<file path="src/rtl/vram_arbiter.sv">
// ---------------------------------------------------------------------------
// vram_arbiter
//
// Purpose:
//   Shares the single-port 32 KB VRAM (ram32k) between the V9958 core and an
//   auxiliary requester (host block copy/fill or debug port). The VDP always
//   wins inside its access window; the aux port gets every other cycle.
//   Read data returning from the RAM is steered back to whichever side issued
//   the read one cycle earlier. The VDP read data is held locally, so aux
//   reads never disturb what the VDP sees on vdp_dbi.
//
// Ports:
//   clk          system clock shared by VDP and VRAM
//   reset        synchronous, active-high
//   vdp_slot     VDP access window (VideoDLClk)
//   vdp_we_n     VDP write strobe, active low
//   vdp_oe_n     VDP read strobe, active low
//   vdp_adr      VDP address
//   vdp_dbo      VDP write data
//   vdp_dbi      VDP read data, held until the next VDP read returns
//   aux_req      aux request, held by the requester until aux_ack
//   aux_wr       1 = write, 0 = read (qualified by aux_req)
//   aux_adr      aux address
//   aux_dbo      aux write data
//   aux_ack      combinational; aux access issued to the RAM this cycle
//   aux_rdata    aux read data, registered
//   aux_rvalid   one-cycle pulse marking aux_rdata valid
//   ram_we       write enable to ram32k
//   ram_addr     address to ram32k
//   ram_din      write data to ram32k
//   ram_dout     read data from ram32k (one-cycle read latency)
//   stat_blocked saturating count of cycles in which aux_req was refused
// ---------------------------------------------------------------------------
module vram_arbiter #(
  parameter int ADDR_W = 15,
  parameter int DATA_W = 8,
  parameter int STAT_W = 16
) (
  input  logic              clk,
  input  logic              reset,
  input  logic              vdp_slot,
  input  logic              vdp_we_n,
  input  logic              vdp_oe_n,
  input  logic [ADDR_W-1:0] vdp_adr,
  input  logic [DATA_W-1:0] vdp_dbo,
  output logic [DATA_W-1:0] vdp_dbi,
  input  logic              aux_req,
  input  logic              aux_wr,
  input  logic [ADDR_W-1:0] aux_adr,
  input  logic [DATA_W-1:0] aux_dbo,
  output logic              aux_ack,
  output logic [DATA_W-1:0] aux_rdata,
  output logic              aux_rvalid,
  output logic              ram_we,
  output logic [ADDR_W-1:0] ram_addr,
  output logic [DATA_W-1:0] ram_din,
  input  logic [DATA_W-1:0] ram_dout,
  output logic [STAT_W-1:0] stat_blocked
);

  // Who issued the read whose data appears on ram_dout in the next cycle.
  typedef enum logic [1:0] {
    RD_NONE = 2'd0,
    RD_VDP  = 2'd1,
    RD_AUX  = 2'd2
  } rd_owner_t;

  rd_owner_t         rd_owner;
  rd_owner_t         rd_owner_nxt;
  logic [DATA_W-1:0] vdp_hold;
  logic [DATA_W-1:0] vdp_hold_nxt;
  logic [DATA_W-1:0] aux_rdata_nxt;
  logic              aux_rvalid_nxt;
  logic [STAT_W-1:0] stat_nxt;

  logic              vdp_acc;
  logic              aux_grant;

  // A VDP access needs exactly one strobe low inside the slot. Both strobes
  // low is a malformed cycle and is treated as if the VDP were idle, which
  // hands the cycle to the aux port.
  always_comb begin
    vdp_acc   = vdp_slot & (vdp_we_n ^ vdp_oe_n);
    aux_grant = ~vdp_acc & aux_req & ~reset;
  end

  // RAM-side mux. The VDP address is parked on the bus when nobody owns the
  // RAM so the idle bus looks like a VDP read with no strobe. Write enable is
  // masked by reset so a stray request can never corrupt VRAM while the
  // system is held.
  always_comb begin
    aux_ack  = aux_grant;
    ram_addr = vdp_adr;
    ram_din  = vdp_dbo;
    ram_we   = 1'b0;
    if (vdp_acc) begin
      ram_addr = vdp_adr;
      ram_din  = vdp_dbo;
      ram_we   = ~vdp_we_n & ~reset;
    end else if (aux_grant) begin
      ram_addr = aux_adr;
      ram_din  = aux_dbo;
      ram_we   = aux_wr;
    end
  end

  // VDP read data: passed straight through in the cycle its read returns,
  // otherwise the last returned VDP byte, so the core sees stable data no
  // matter how many aux reads are squeezed in between.
  always_comb begin
    vdp_dbi = (rd_owner == RD_VDP) ? ram_dout : vdp_hold;
  end

  // Next-state logic for the read-return tracker, the data holding
  // registers and the blocked-cycle statistic. Writes record RD_NONE so a
  // write never steers a stale ram_dout anywhere. The statistic stops at
  // all-ones rather than wrapping so a long stall is never reported as short.
  always_comb begin
    rd_owner_nxt   = RD_NONE;
    vdp_hold_nxt   = vdp_hold;
    aux_rdata_nxt  = aux_rdata;
    aux_rvalid_nxt = 1'b0;
    stat_nxt       = stat_blocked;

    if (vdp_acc && !vdp_oe_n) begin
      rd_owner_nxt = RD_VDP;
    end else if (aux_grant && !aux_wr) begin
      rd_owner_nxt = RD_AUX;
    end

    if (rd_owner == RD_VDP) begin
      vdp_hold_nxt = ram_dout;
    end

    if (rd_owner == RD_AUX) begin
      aux_rdata_nxt  = ram_dout;
      aux_rvalid_nxt = 1'b1;
    end

    if (aux_req && !aux_ack && (stat_blocked != {STAT_W{1'b1}})) begin
      stat_nxt = stat_blocked + STAT_W'(1);
    end
  end

  // State registers. Reset clears the read tracker too, so a read that was
  // in flight when reset arrived never produces an aux_rvalid afterwards.
  always_ff @(posedge clk) begin
    if (reset) begin
      rd_owner     <= RD_NONE;
      vdp_hold     <= '0;
      aux_rdata    <= '0;
      aux_rvalid   <= 1'b0;
      stat_blocked <= '0;
    end else begin
      rd_owner     <= rd_owner_nxt;
      vdp_hold     <= vdp_hold_nxt;
      aux_rdata    <= aux_rdata_nxt;
      aux_rvalid   <= aux_rvalid_nxt;
      stat_blocked <= stat_nxt;
    end
  end

endmodule

</file>
<file path="config.mk">
export PLATFORM = ihp-sg13g2
export DESIGN_NAME = vram_arbiter
export DESIGN_NICKNAME = d
export VERILOG_FILES = /design/src/rtl/vram_arbiter.sv
export SDC_FILE = /design/constraint.sdc
export NUM_CORES = 1
export LEC_CHECK = 0
export CORE_ASPECT_RATIO = 2
export CORE_MARGIN = 20
export CORE_UTILIZATION = 45
export CTS_CLUSTER_DIAMETER = 60
export DETAILED_ROUTE_END_ITERATION = 8
export DONT_BUFFER_PORTS = 1
export PLACE_DENSITY = 0.66
export SETUP_SLACK_MARGIN = 0.1
export SLEW_MARGIN = 20
export SYNTH_ARGS = -nofsm -noshare
export SYNTH_HDL_FRONTEND = slang
export SYNTH_SLANG_ARGS = --single-unit
</file>
<file path="constraint.sdc">
create_clock -name clk -period 1.63 [get_ports clk]
set_clock_uncertainty 0.1 [all_clocks]
set_input_delay 0.326 -clock clk [delete_from_list [all_inputs] [get_ports clk]]
set_output_delay 0.326 -clock clk [all_outputs]
set_load 0.02 [all_outputs]
</file>
**After elaboration in Yosys (flattened, before gate mapping)**

Cells that the tools add are included.

- Bits in read-only memories: 0
- Bits in latches: 0
- Logic and storage cells: 36
- RAM bits: 0
- Bits of input ports: 61
- Memories: 0
- Register bits: 35

- Multipliers: 0
- Equality and inequality tests: 3
- Order comparisons: 0
- Shift operators: 0
- $add $sub $neg: 1
- Divide/modulo/power cells: 0
- Muxes and demuxes: 10
- Reduce and logical (&&, ||, !) cells: 8
- Bitwise gates (word level): 8

Operators with widths:

| cell | number |
|---|---|
| 15-bit 2-to-1 mux | 2 |
| 8-bit 2-to-1 mux | 3 |
| 16-bit by 1-bit adder with 16-bit output (second input constant) | 1 |
| 16-bit != test (second input constant) | 1 |
| 1-bit bitwise AND | 4 |
| 1-bit logical AND | 4 |
| 1-bit 2-to-1 mux | 4 |
| 1-bit zero test | 3 |
| 1-bit inverter | 3 |
| 2-bit by 1-bit == test with 1-bit output (second input constant) | 1 |
| 2-bit == test (second input constant) | 1 |
| 2-bit 2-to-1 mux | 1 |
| 2-bit OR reduction | 1 |
| 1-bit XOR | 1 |

**Logic depth before layout (Yosys ltp)**

Gate-level depths: netlist of the first run.

- Depth after elaboration: 8
- Gate-level depth with buffers: 5

**Worst setup path after synthesis of the first run**

Ideal clock, no wire load.

- Path type: input to output
- Start point: in reset
- End point: out ram_addr[10]
- Buffers on the path: 2
- Arrival time: 1.129 ns
- Required time: 1.204 ns
- Stages on the path: 5
- Path slack: 0.075 ns
- Cell sequence: buf_1 -> a21oi_1 -> nand2_1 -> buf_1 -> mux2_1

- Word-level cells in the longest chain between the ends: 4

Ends and longest elaborated chain:

| item | RTL line | RTL |
|---|---|---|
| from (decl) | 40 | `input logic reset,` |
| 1-bit inverter | 84 | `aux_grant = ~vdp_acc & aux_req & ~reset;` |
| 1-bit bitwise AND | 84 |  |
| 15-bit 2-to-1 mux | 100 | `end else if (aux_grant) begin` |
| 15-bit 2-to-1 mux | 96 | `if (vdp_acc) begin` |
| to (decl) | 55 | `output logic [ADDR_W-1:0] ram_addr,` |

Every way passes these cells.

**Final worst setup path of the first run**

- Start point: in vdp_we_n
- End point: out ram_addr[13]

- Word-level cells in the longest chain between the ends: 7

Ends and longest elaborated chain:

| item | RTL line | RTL |
|---|---|---|
| from (decl) | 42 | `input logic vdp_we_n,` |
| 1-bit XOR * | 83 | `vdp_acc = vdp_slot & (vdp_we_n ^ vdp_oe_n);` |
| 1-bit bitwise AND * | 83 |  |
| 1-bit inverter | 84 |  |
| 1-bit bitwise AND (2 in a row) | 84 |  |
| 15-bit 2-to-1 mux | 100 |  |
| 15-bit 2-to-1 mux * | 96 |  |

Mark *: on every way between the ends. The rest lies on a longest branch, timed or not.

==> results.txt, run 1 <==
----------------------------------------------------
[Die]
  Starting density of the core ... 0.475
  Row count ... 32
  Die Span Y ... 167 um
  Floorplan Core Area ... 7610 sq um
  Area enclosed by the die boundary ... around 17000 sq um
  Tap cells ... 0
  I/O pins ... 119
  Die width ... 103 um

[Cells and area]
  Footprint of the multi-input gates ... 1800 sq um
  Final core area utilization ... 0.544
  Antenna diode count ... 0
  Proportion of layout cells with a drive suffix above 1 ... 0.0837
  Total Nets Final ... 321
  Final non-filler cell total ... 263
  Area added between synthesis and finish ... 14.4%
  Number of inserted filler cells in the final layout ... 445
  FF/Latch Area ... 1710 sq um

[Run status]
  Outcome ... completed

[Setup path]
  Arrival time of the worst setup path ... approximately 1.0 ns
  Type of element launching the critical path ... primary input
  Critical path's largest stage delay ... 0.23 ns
  Cell breakdown of the critical path ... xor2_1, a21oi_1, nand2_1, buf_2, buf_4, mux2_1
  Slowest library cell on the worst path ... mux2_1
  Endpoint required time on the critical path ... between 1 and 1.5 ns
  Maximum fanout encountered on the critical timing path ... 8
  Worst Path Class, Setup ... primary input to primary output
  Critical Path Sink Type ... primary output

[Worst hold path]
  Hold crit path type ... primary input to flip-flop

[Routing]
  Vias per std cell ... 6.03
  Starting DRT DRC Count ... 60
  Post-route DRC ... 0
  Iteration count of the initial detailed-routing pass ... 4
  Overall routed net length ... 8.31 mm
  Post-detailed-route wirelength per cell ... 31.6 um
  Total vias in the final route ... roughly 1600
  Antenna-violating nets left ... 0

[Synthesis]
  Number of flip-flops and latches in the synthesized netlist ... 35
  Seq/Total Area, Yosys ... 0.474
  Cell area after synthesis ... 3620 sq um
  Leading register cell type out of synthesis ... dfrbpq_1
  Number of different library cells in the post-synthesis netlist ... 27
  Mean Syn Cell Area ... between 15 and 20 sq um
  Number of synthesis warnings ... 1
  Post-Syn Instances ... 205

[STA]
  Tightest Pin Transition ... around 0.38 ns
  Max Freq ... 685 MHz
  Number of pins exceeding their max-slew limit in the final report ... 0
  Setup_tns ... 0 ns
  Rel. slew slack ... 0.850
  Period utilisation layout ... 0.896
  Hold Vio Cnt, Final ... 0
  Pins over their fanout limit ... 0
  Unrepaired setup endpoints after global routing ... true
  Total setup violations reported at the end of the flow ... 0
  Time the final worst path needs with I/O delays and setup ... 1.46 ns

[Clock network]
  Buffer levels on the longest clock path ... 2
  Clock transition time at the flip-flop clock pins of the worst setup and hold paths ... 0.04 ns
  Number of sinks on the clock net ... 35
  # Post-CTS Setup Buffers ... 0
  TritonCTS Buffers ... 9
  Clock root buffer ... buf_4
  TritonCTS clock tree ... built
  Maximum level of the CTS H-tree ... 3
  Clock latency reported for the late side of the worst-skew pair ... 0.22 ns

[Placed design]
  Final weighted congestion in routability-driven placement ... slightly below 0.5
  Sum of net half-perimeters after detailed placement ... 6.92 mm
  Number of input and output port buffers inserted ... 0
  Placed cell count ... 249

[Global routing]
  Maximum number of pins on one net before global-route repair ... between 40 and 50
  Aggregate global routing overflow ... 0
  Aggregate global-route resource usage ... 0.0687
  Number of global-route vias before repair ... between 1500 and 2000
  First-pass GRT wire length ... 12.5 mm
  Initial antenna violation count ... 0

[Power and ir drop]
  Total chip power ... 1.76 mW
  Power per Cell Area ... 425 nW/um^2
  Static Leak ... 228 nW
  Maximum vdd ir drop ... 4110 uV

[Job]
  Number of maximum-capacitance constraint violations ... 0

----------------------------------------------------
-- final timing paths --
check,start,slack [ns],end,depth (start not counted)
min reg2reg,aux_rdata[3],0.26,aux_rdata[3],2
min,vdp_oe_n,0.06,rd_owner[0],1
max,vdp_we_n,0.17,ram_addr[13],6
max reg2reg,stat_blocked[9],0.20,stat_blocked[12],5
-- cells in the mapped netlist (4+ instances only) --
library cell / n / share of area
mux2_1: 41 / 0.21
dfrbpq_1: 35 / 0.47
nand3_1: 4 / 0.010
inv_1: 8 / 0.012
nand2_1: 22 / 0.044
nor2b_1: 15 / 0.038
nor2_1: 17 / 0.034
nor3_1: 7 / 0.018
buf_1: 8 / 0.016
nor4_1: 5 / 0.015
nand4_1: 5 / 0.015
a21oi_1: 16 / 0.040
-- sequential cells by signal (all words and copies together), names as in the netlist --
signal        count
stat_blocked     16
vdp_hold          8
aux_rvalid        1
aux_rdata         8
rd_owner          2
-- logic make-up after synthesis --
group / Yosys count / share of synthesized area
compound gates: 20 / 0.0532
buf+inv: 17 / 0.0306
flops: 35 / 0.474
other cells: 1 / 0.00201
mux: 41 / 0.206
simple gates: 90 / 0.230
xor+xnor: 1 / 0.00401
-- through the flow --
step / setup slack (ns) / area [sq um] / hold WS, ns
2_1_floorplan: 0.114 / 3860 / 0.238
3_3_place_gp: 0.129 / 3940 / 0.254
3_5_place_dp: 0.104 / 3940 / 0.260
4_1_cts: 0.119 / 4100 / 0.0504
5_1_grt: 0.0911 / 4140 / 0.0388
6_report: 0.170 / 4140 / 0.0616
-- worst max-delay path, delay by kind of cell --
family                 cells  cell delay [ns]
AO/OA/AOI/OAI              1             0.08
AND/OR/NAND/NOR            1             0.06
multiplexers               1             0.23
buffers and inverters      2             0.24
XOR/XNOR                   1             0.10
-- report_power, final --
part	switching (mW)	internal (mW)
Clock	0.206	0.211
Combinational	0.0926	0.0603
Sequential	0.00817	1.18
Total	0.307	1.45
-- timing repair --
| item | in CTS | in global routing |
|---|---|---|
| resized for setup | 1 | 7 |
| pin swaps | 0 | 1 |
| hold buffers | 0 | 0 |
| endpoints found under the setup margin | 2 | 17 |
| endpoints found under the hold margin | 0 | 0 |
-- cell type report --
cell class / instances / share of cell area
clock buffer: 9 / 0.0316
tie: 35 / 0.0614
inverter: 8 / 0.0105
sequential: 35 / 0.414
clock inverter: 5 / 0.00658
multi-input combinational: 152 / 0.435
timing repair buffer: 19 / 0.0404
-- layer usage --
layer | up-vias | wire (um) | global-route usage
Metal4 | 0 | 262 | 0.00390
Metal5 | - | 0 | 0
Metal2 | 730 | 5360 | 0.208
Metal1 | 821 | - | -
Metal3 | 34 | 2690 | 0.0804
-- cells in the final DEF (no fill, tap or decap), types with 5 or more instances in the layout --
cell and count:
tiehi 35, nor3_1 7, dfrbpq_1 35, mux2_1 38
inv_1 13, nand2_1 22, a21oi_1 16, buf_4 10
nor2_1 17, nand4_1 5, buf_1 14, nor2b_1 15
No activity file was read; power rests on OpenSTA's default activity.
==> run 2: changes to the inputs <==
--- a/config.mk
+++ b/config.mk
@@ -5,13 +5,14 @@
 export SDC_FILE = /design/constraint.sdc
 export NUM_CORES = 1
 export LEC_CHECK = 0
+export ABC_AREA = 1
 export CORE_ASPECT_RATIO = 2
 export CORE_MARGIN = 20
 export CORE_UTILIZATION = 45
 export CTS_CLUSTER_DIAMETER = 60
 export DETAILED_ROUTE_END_ITERATION = 8
 export DONT_BUFFER_PORTS = 1
-export PLACE_DENSITY = 0.66
+export PLACE_DENSITY = 0.65
 export SETUP_SLACK_MARGIN = 0.1
 export SLEW_MARGIN = 20
 export SYNTH_ARGS = -nofsm -noshare
==> run 2 against run 1 <==
  * The flow now finishes with violations (setup timing)
  * Die area increased by 3.6%
  * Setup slack worse by 0.21 ns
  * Synthesized area grew 5.3%
  * Worst hold slack got worse by 0.010 ns
  * Final cell count increased by 27%
  * Sequential cell count unchanged
  * Non-clock buffer count up 33
  * Register-to-register slack worse by 0.24 ns
  * Clock power grew 5.7%
  * Synthesized cell count is 19% higher
  * Maximum frequency down 13%
  * Routed wire length up 11%
  * Highest routed layer is now Metal5
==> results.txt, run 2 <==
----------------------------------------------------
[Run status]
  Outcome ... complete, but fails checks
  Violated checks ... setup timing

[Routing]
  Post-detailed-route wirelength per cell ... 27.5 um (-13%)
  Vias per std cell ... 5.29 (-12%)
  Antenna-violating nets left ... 0 (unchanged)
  Total vias in the final route ... 1773 (+12%)
  Routed Metal3 length ... 2.87 mm (+6.7%)
  Iteration count of the initial detailed-routing pass ... 5 (+1)
  Starting DRT DRC Count ... 103 (+72%)
  Overall routed net length ... 9.20 mm (+11%)
  Total length of routed Metal4 wires ... 165 um (-37%)
  Post-route DRC ... 0 (unchanged)
  Wire length the detailed router placed on Metal2 ... 6.17 mm (+15%)

[Synthesis]
  Seq/Total Area, Yosys ... 0.450 (-0.0240)
  Simple-gate area share of the yosys netlist ... 0.236 (+0.00552)
  Number of flip-flops and latches in the synthesized netlist ... 35 (unchanged)
  Synthesized-area fraction occupied by xor and xnor cells ... 0.0381 (+0.0341)
  Portion of synthesized cell area occupied by the leading cell type ... 0.450 (-0.0240)
  Number of synthesis warnings ... 1 (unchanged)
  Leading register cell type out of synthesis ... dfrbpq_1
  Leading cell type by number of instances after synthesis ... nand2_1
  Fraction of the mapped netlist area in compound gates ... 0.0900 (+0.0369)
  Post-Syn Instances ... 243 (+19%)
  Dominant combinational cell family by area after synthesis ... simple AND/OR/NAND/NOR gates
  Synth area leader ... dfrbpq_1
  Number of different library cells in the post-synthesis netlist ... 25 (-7.4%)
  Most instantiated cells after synthesis ... 37 x nand2_1, 35 x dfrbpq_1, 25 x inv_1
  Cell area after synthesis ... 3810 sq um (+5.3%)
  Multiplexer fraction of the synthesized cell area ... 0.110 (-0.0961)
  Mean Syn Cell Area ... 15.7 sq um (-11%)
  Top area cells in the synthesized netlist ... dfrbpq_1 45%, mux2_1 11%, nand2_1 7.1%

[Cells and area]
  Number of flip-flops in the largest register ... 16 (unchanged)
  Antenna diode count ... 0 (unchanged)
  Highest-count cells in the layout ignoring fill and taps ... 39 x buf_1, 35 x tiehi, 34 x nand2_1, 31 x dfrbpq_1, 28 x inv_1
  Final std cell area, no fill ... 4640 sq um (+12%)
  Register containing the most flip-flops in the final layout ... stat_blocked
  Final core area utilization ... 0.574 (+0.0305)
  Total Nets Final ... 391 (+22%)
  Area added between synthesis and finish ... 21.9%
  Proportion of layout cells with a drive suffix above 1 ... 0.218 (+0.134)
  Regs by FF count ... stat_blocked (16), aux_rdata (8), vdp_hold (8)
  Leading cell type in the layout, fill and taps excluded ... buf_1
  Final non-filler cell total ... 335 (+27%)

[STA]
  Hold Vio Cnt, Final ... 0 (unchanged)
  Unrepaired setup endpoints after global routing ... true
  Pins over their fanout limit ... 0 (unchanged)
  Rel. slew slack ... 0.912 (+0.0615)
  Tightest Pin Transition ... 0.221 ns (-0.154 ns)
  Max Freq ... 599 MHz (-13%)
  Number of pins exceeding their max-slew limit in the final report ... 0 (unchanged)
  Time the final worst path needs with I/O delays and setup ... 1.67 ns (+0.210 ns)
  Period utilisation layout ... 1.02 (+0.129)
  Total setup violations reported at the end of the flow ... 3 (+3)
  Smallest setup slack after layout ... -0.0406 ns (-0.210 ns)

[Setup path]
  Endpoint required time on the critical path ... 1.64 ns (+0.44 ns)
  Maximum fanout encountered on the critical timing path ... 3 (-5)
  Arrival time of the worst setup path ... 1.68 ns (+0.65 ns)
  Critical Path Sink Type ... flip-flop
  Worst Path Class, Setup ... flip-flop to flip-flop
  Type of element launching the critical path ... flip-flop

[Die]
  Floorplan Core Area ... 8080 sq um (+6.3%)
  Row count ... 33 (+3.1%)
  Die width ... 105 um (+1.6%)
  Starting density of the core ... 0.471 (-0.00427)
  Tap cells ... 0 (unchanged)
  I/O pins ... 119 (unchanged)
  Die Span Y ... 170 um (+2.0%)
  Area enclosed by the die boundary ... 17900 sq um (+3.6%)

[Placed design]
  Placed cell count ... 304 (+22%)
  Sum of net half-perimeters after detailed placement ... 7.68 mm (+11%)
  Placement Cell Area ... 4260 sq um (+8.1%)
  Final weighted congestion in routability-driven placement ... 0.495 (+0.92%)
  Number of input and output port buffers inserted ... 0 (unchanged)

[Clock network]
  Clock root buffer ... buf_4
  Clock latency reported for the late side of the worst-skew pair ... 0.22 ns (about the same)
  Clock transition time at the flip-flop clock pins of the worst setup and hold paths ... 0.04 ns (about the same)
  TritonCTS clock tree ... built
  Maximum level of the CTS H-tree ... 3 (unchanged)
  Buffer levels on the longest clock path ... 2 (unchanged)
  TritonCTS Buffers ... 9 (unchanged)
  Number of sinks on the clock net ... 35 (unchanged)

[Power and ir drop]
  Maximum vdd ir drop ... 7370 uV (+80%)
  Power per Cell Area ... 410 nW/um^2 (-3.5%)
  Static Leak ... 235 nW (+3.0%)

[Global routing]
  Maximum number of pins on one net before global-route repair ... 17 (-65%)
  Aggregate global-route resource usage ... 0.0724 (+0.00368)
  Initial antenna violation count ... 0 (unchanged)
  Aggregate global routing overflow ... 0 (unchanged)
  First-pass GRT wire length ... 13.2 mm (+5.3%)
  Number of global-route vias before repair ... 1674 (+5.3%)

[Worst hold path]
  Hold crit path type ... primary input to flip-flop

[Job]
  Number of maximum-capacitance constraint violations ... 0 (unchanged)

----------------------------------------------------
[run 2: cell types whose count changed in the layout (fill, tap and decap cells not counted), sizes merged, moves of 15 or more]
cell / delta
inv: +19
nand2: +24
nor2b: -15
mux2: -18
buf: +35
[run 2: layer usage]
| metal | global-route usage | share of wire |
|---|---|---|
| Metal2 | 0.228 | 0.67 |
| Metal3 | 0.0795 | 0.31 |
| Metal4 | 0.00220 | 0.018 |
| Metal5 | 0 | 0.00065 |
[run 2: critical path, cell delays in order, from the launching register on]
cell and delay, ns:
dfrbpq_2 0.19, inv_2 0.04, nor3_2 0.10, nand4_1 0.14, nor3_2 0.12, nand4_1 0.18
buf_1 0.11, buf_1 0.06, buf_1 0.06, buf_1 0.06, buf_1 0.06, buf_2 0.08
xnor2_1 0.07, nand3_1 0.10, a21oi_2 0.08
[run 2: cells by family (layout without fill, tap and decap cells)]
kind of cell / count (synthesis) / after routing
AOI/OAI and AO/OA: 36 / 36
buffers and inverters: 37 / 95
xor gates and xnor gates: 10 / 10
other: 1 / 35
and+or+nand+nor: 101 / 101
DFF: 35 / 35
muxes: 23 / 23
[run 2: layout make-up]
type / instances / area, sq um
multi-input cells: 170 / 1830
repair buffers: 52 / 497
tie cells: 35 / 254
clock inverters: 5 / 27.2
inverters: 27 / 165
clock buffers: 11 / 145
fillers: 467 / 3440
flip-flops and latches: 35 / 1720
[run 2: path summary, 6_finish.rpt]
kind         cells past startpoint                to  slack, ns       startpoint
max                             14  stat_blocked[12]      -0.04  stat_blocked[2]
min                              1  stat_blocked[11]       0.05            reset
max reg2reg                     14  stat_blocked[12]      -0.04  stat_blocked[2]
min reg2reg                      2       vdp_hold[6]       0.20      vdp_hold[6]
[run 2: through the flow]
stage	TNS (ns)	hold slack [ns]	setup slack (ns)	power, mW
CTS	-0.0457	0.0535	-0.0229	1.91
detailed placement	-0.411	0.193	-0.0584	1.46
finish	-0.0636	0.0513	-0.0406	1.90
global placement	0	0.187	0.0493	1.46
global route	-1.22	0.0396	-0.120	1.98
floorplan	-1.28	0.174	-0.0984	1.41
[run 2: report_power, final]
part / total, mW / switching (mW) / internal, mW
sequential: 1.22 / 0.0160 / 1.20
clock: 0.442 / 0.216 / 0.225
combinational: 0.244 / 0.152 / 0.0921
[run 2: repair_timing]
action	in CTS	in global routing
pin swaps	5	8
hold buffers	0	0
gates resized for setup	8	16
endpoints found under the setup margin	14	34
setup buffers	11	4
endpoints found under the hold margin	0	0
gates cloned	0	0
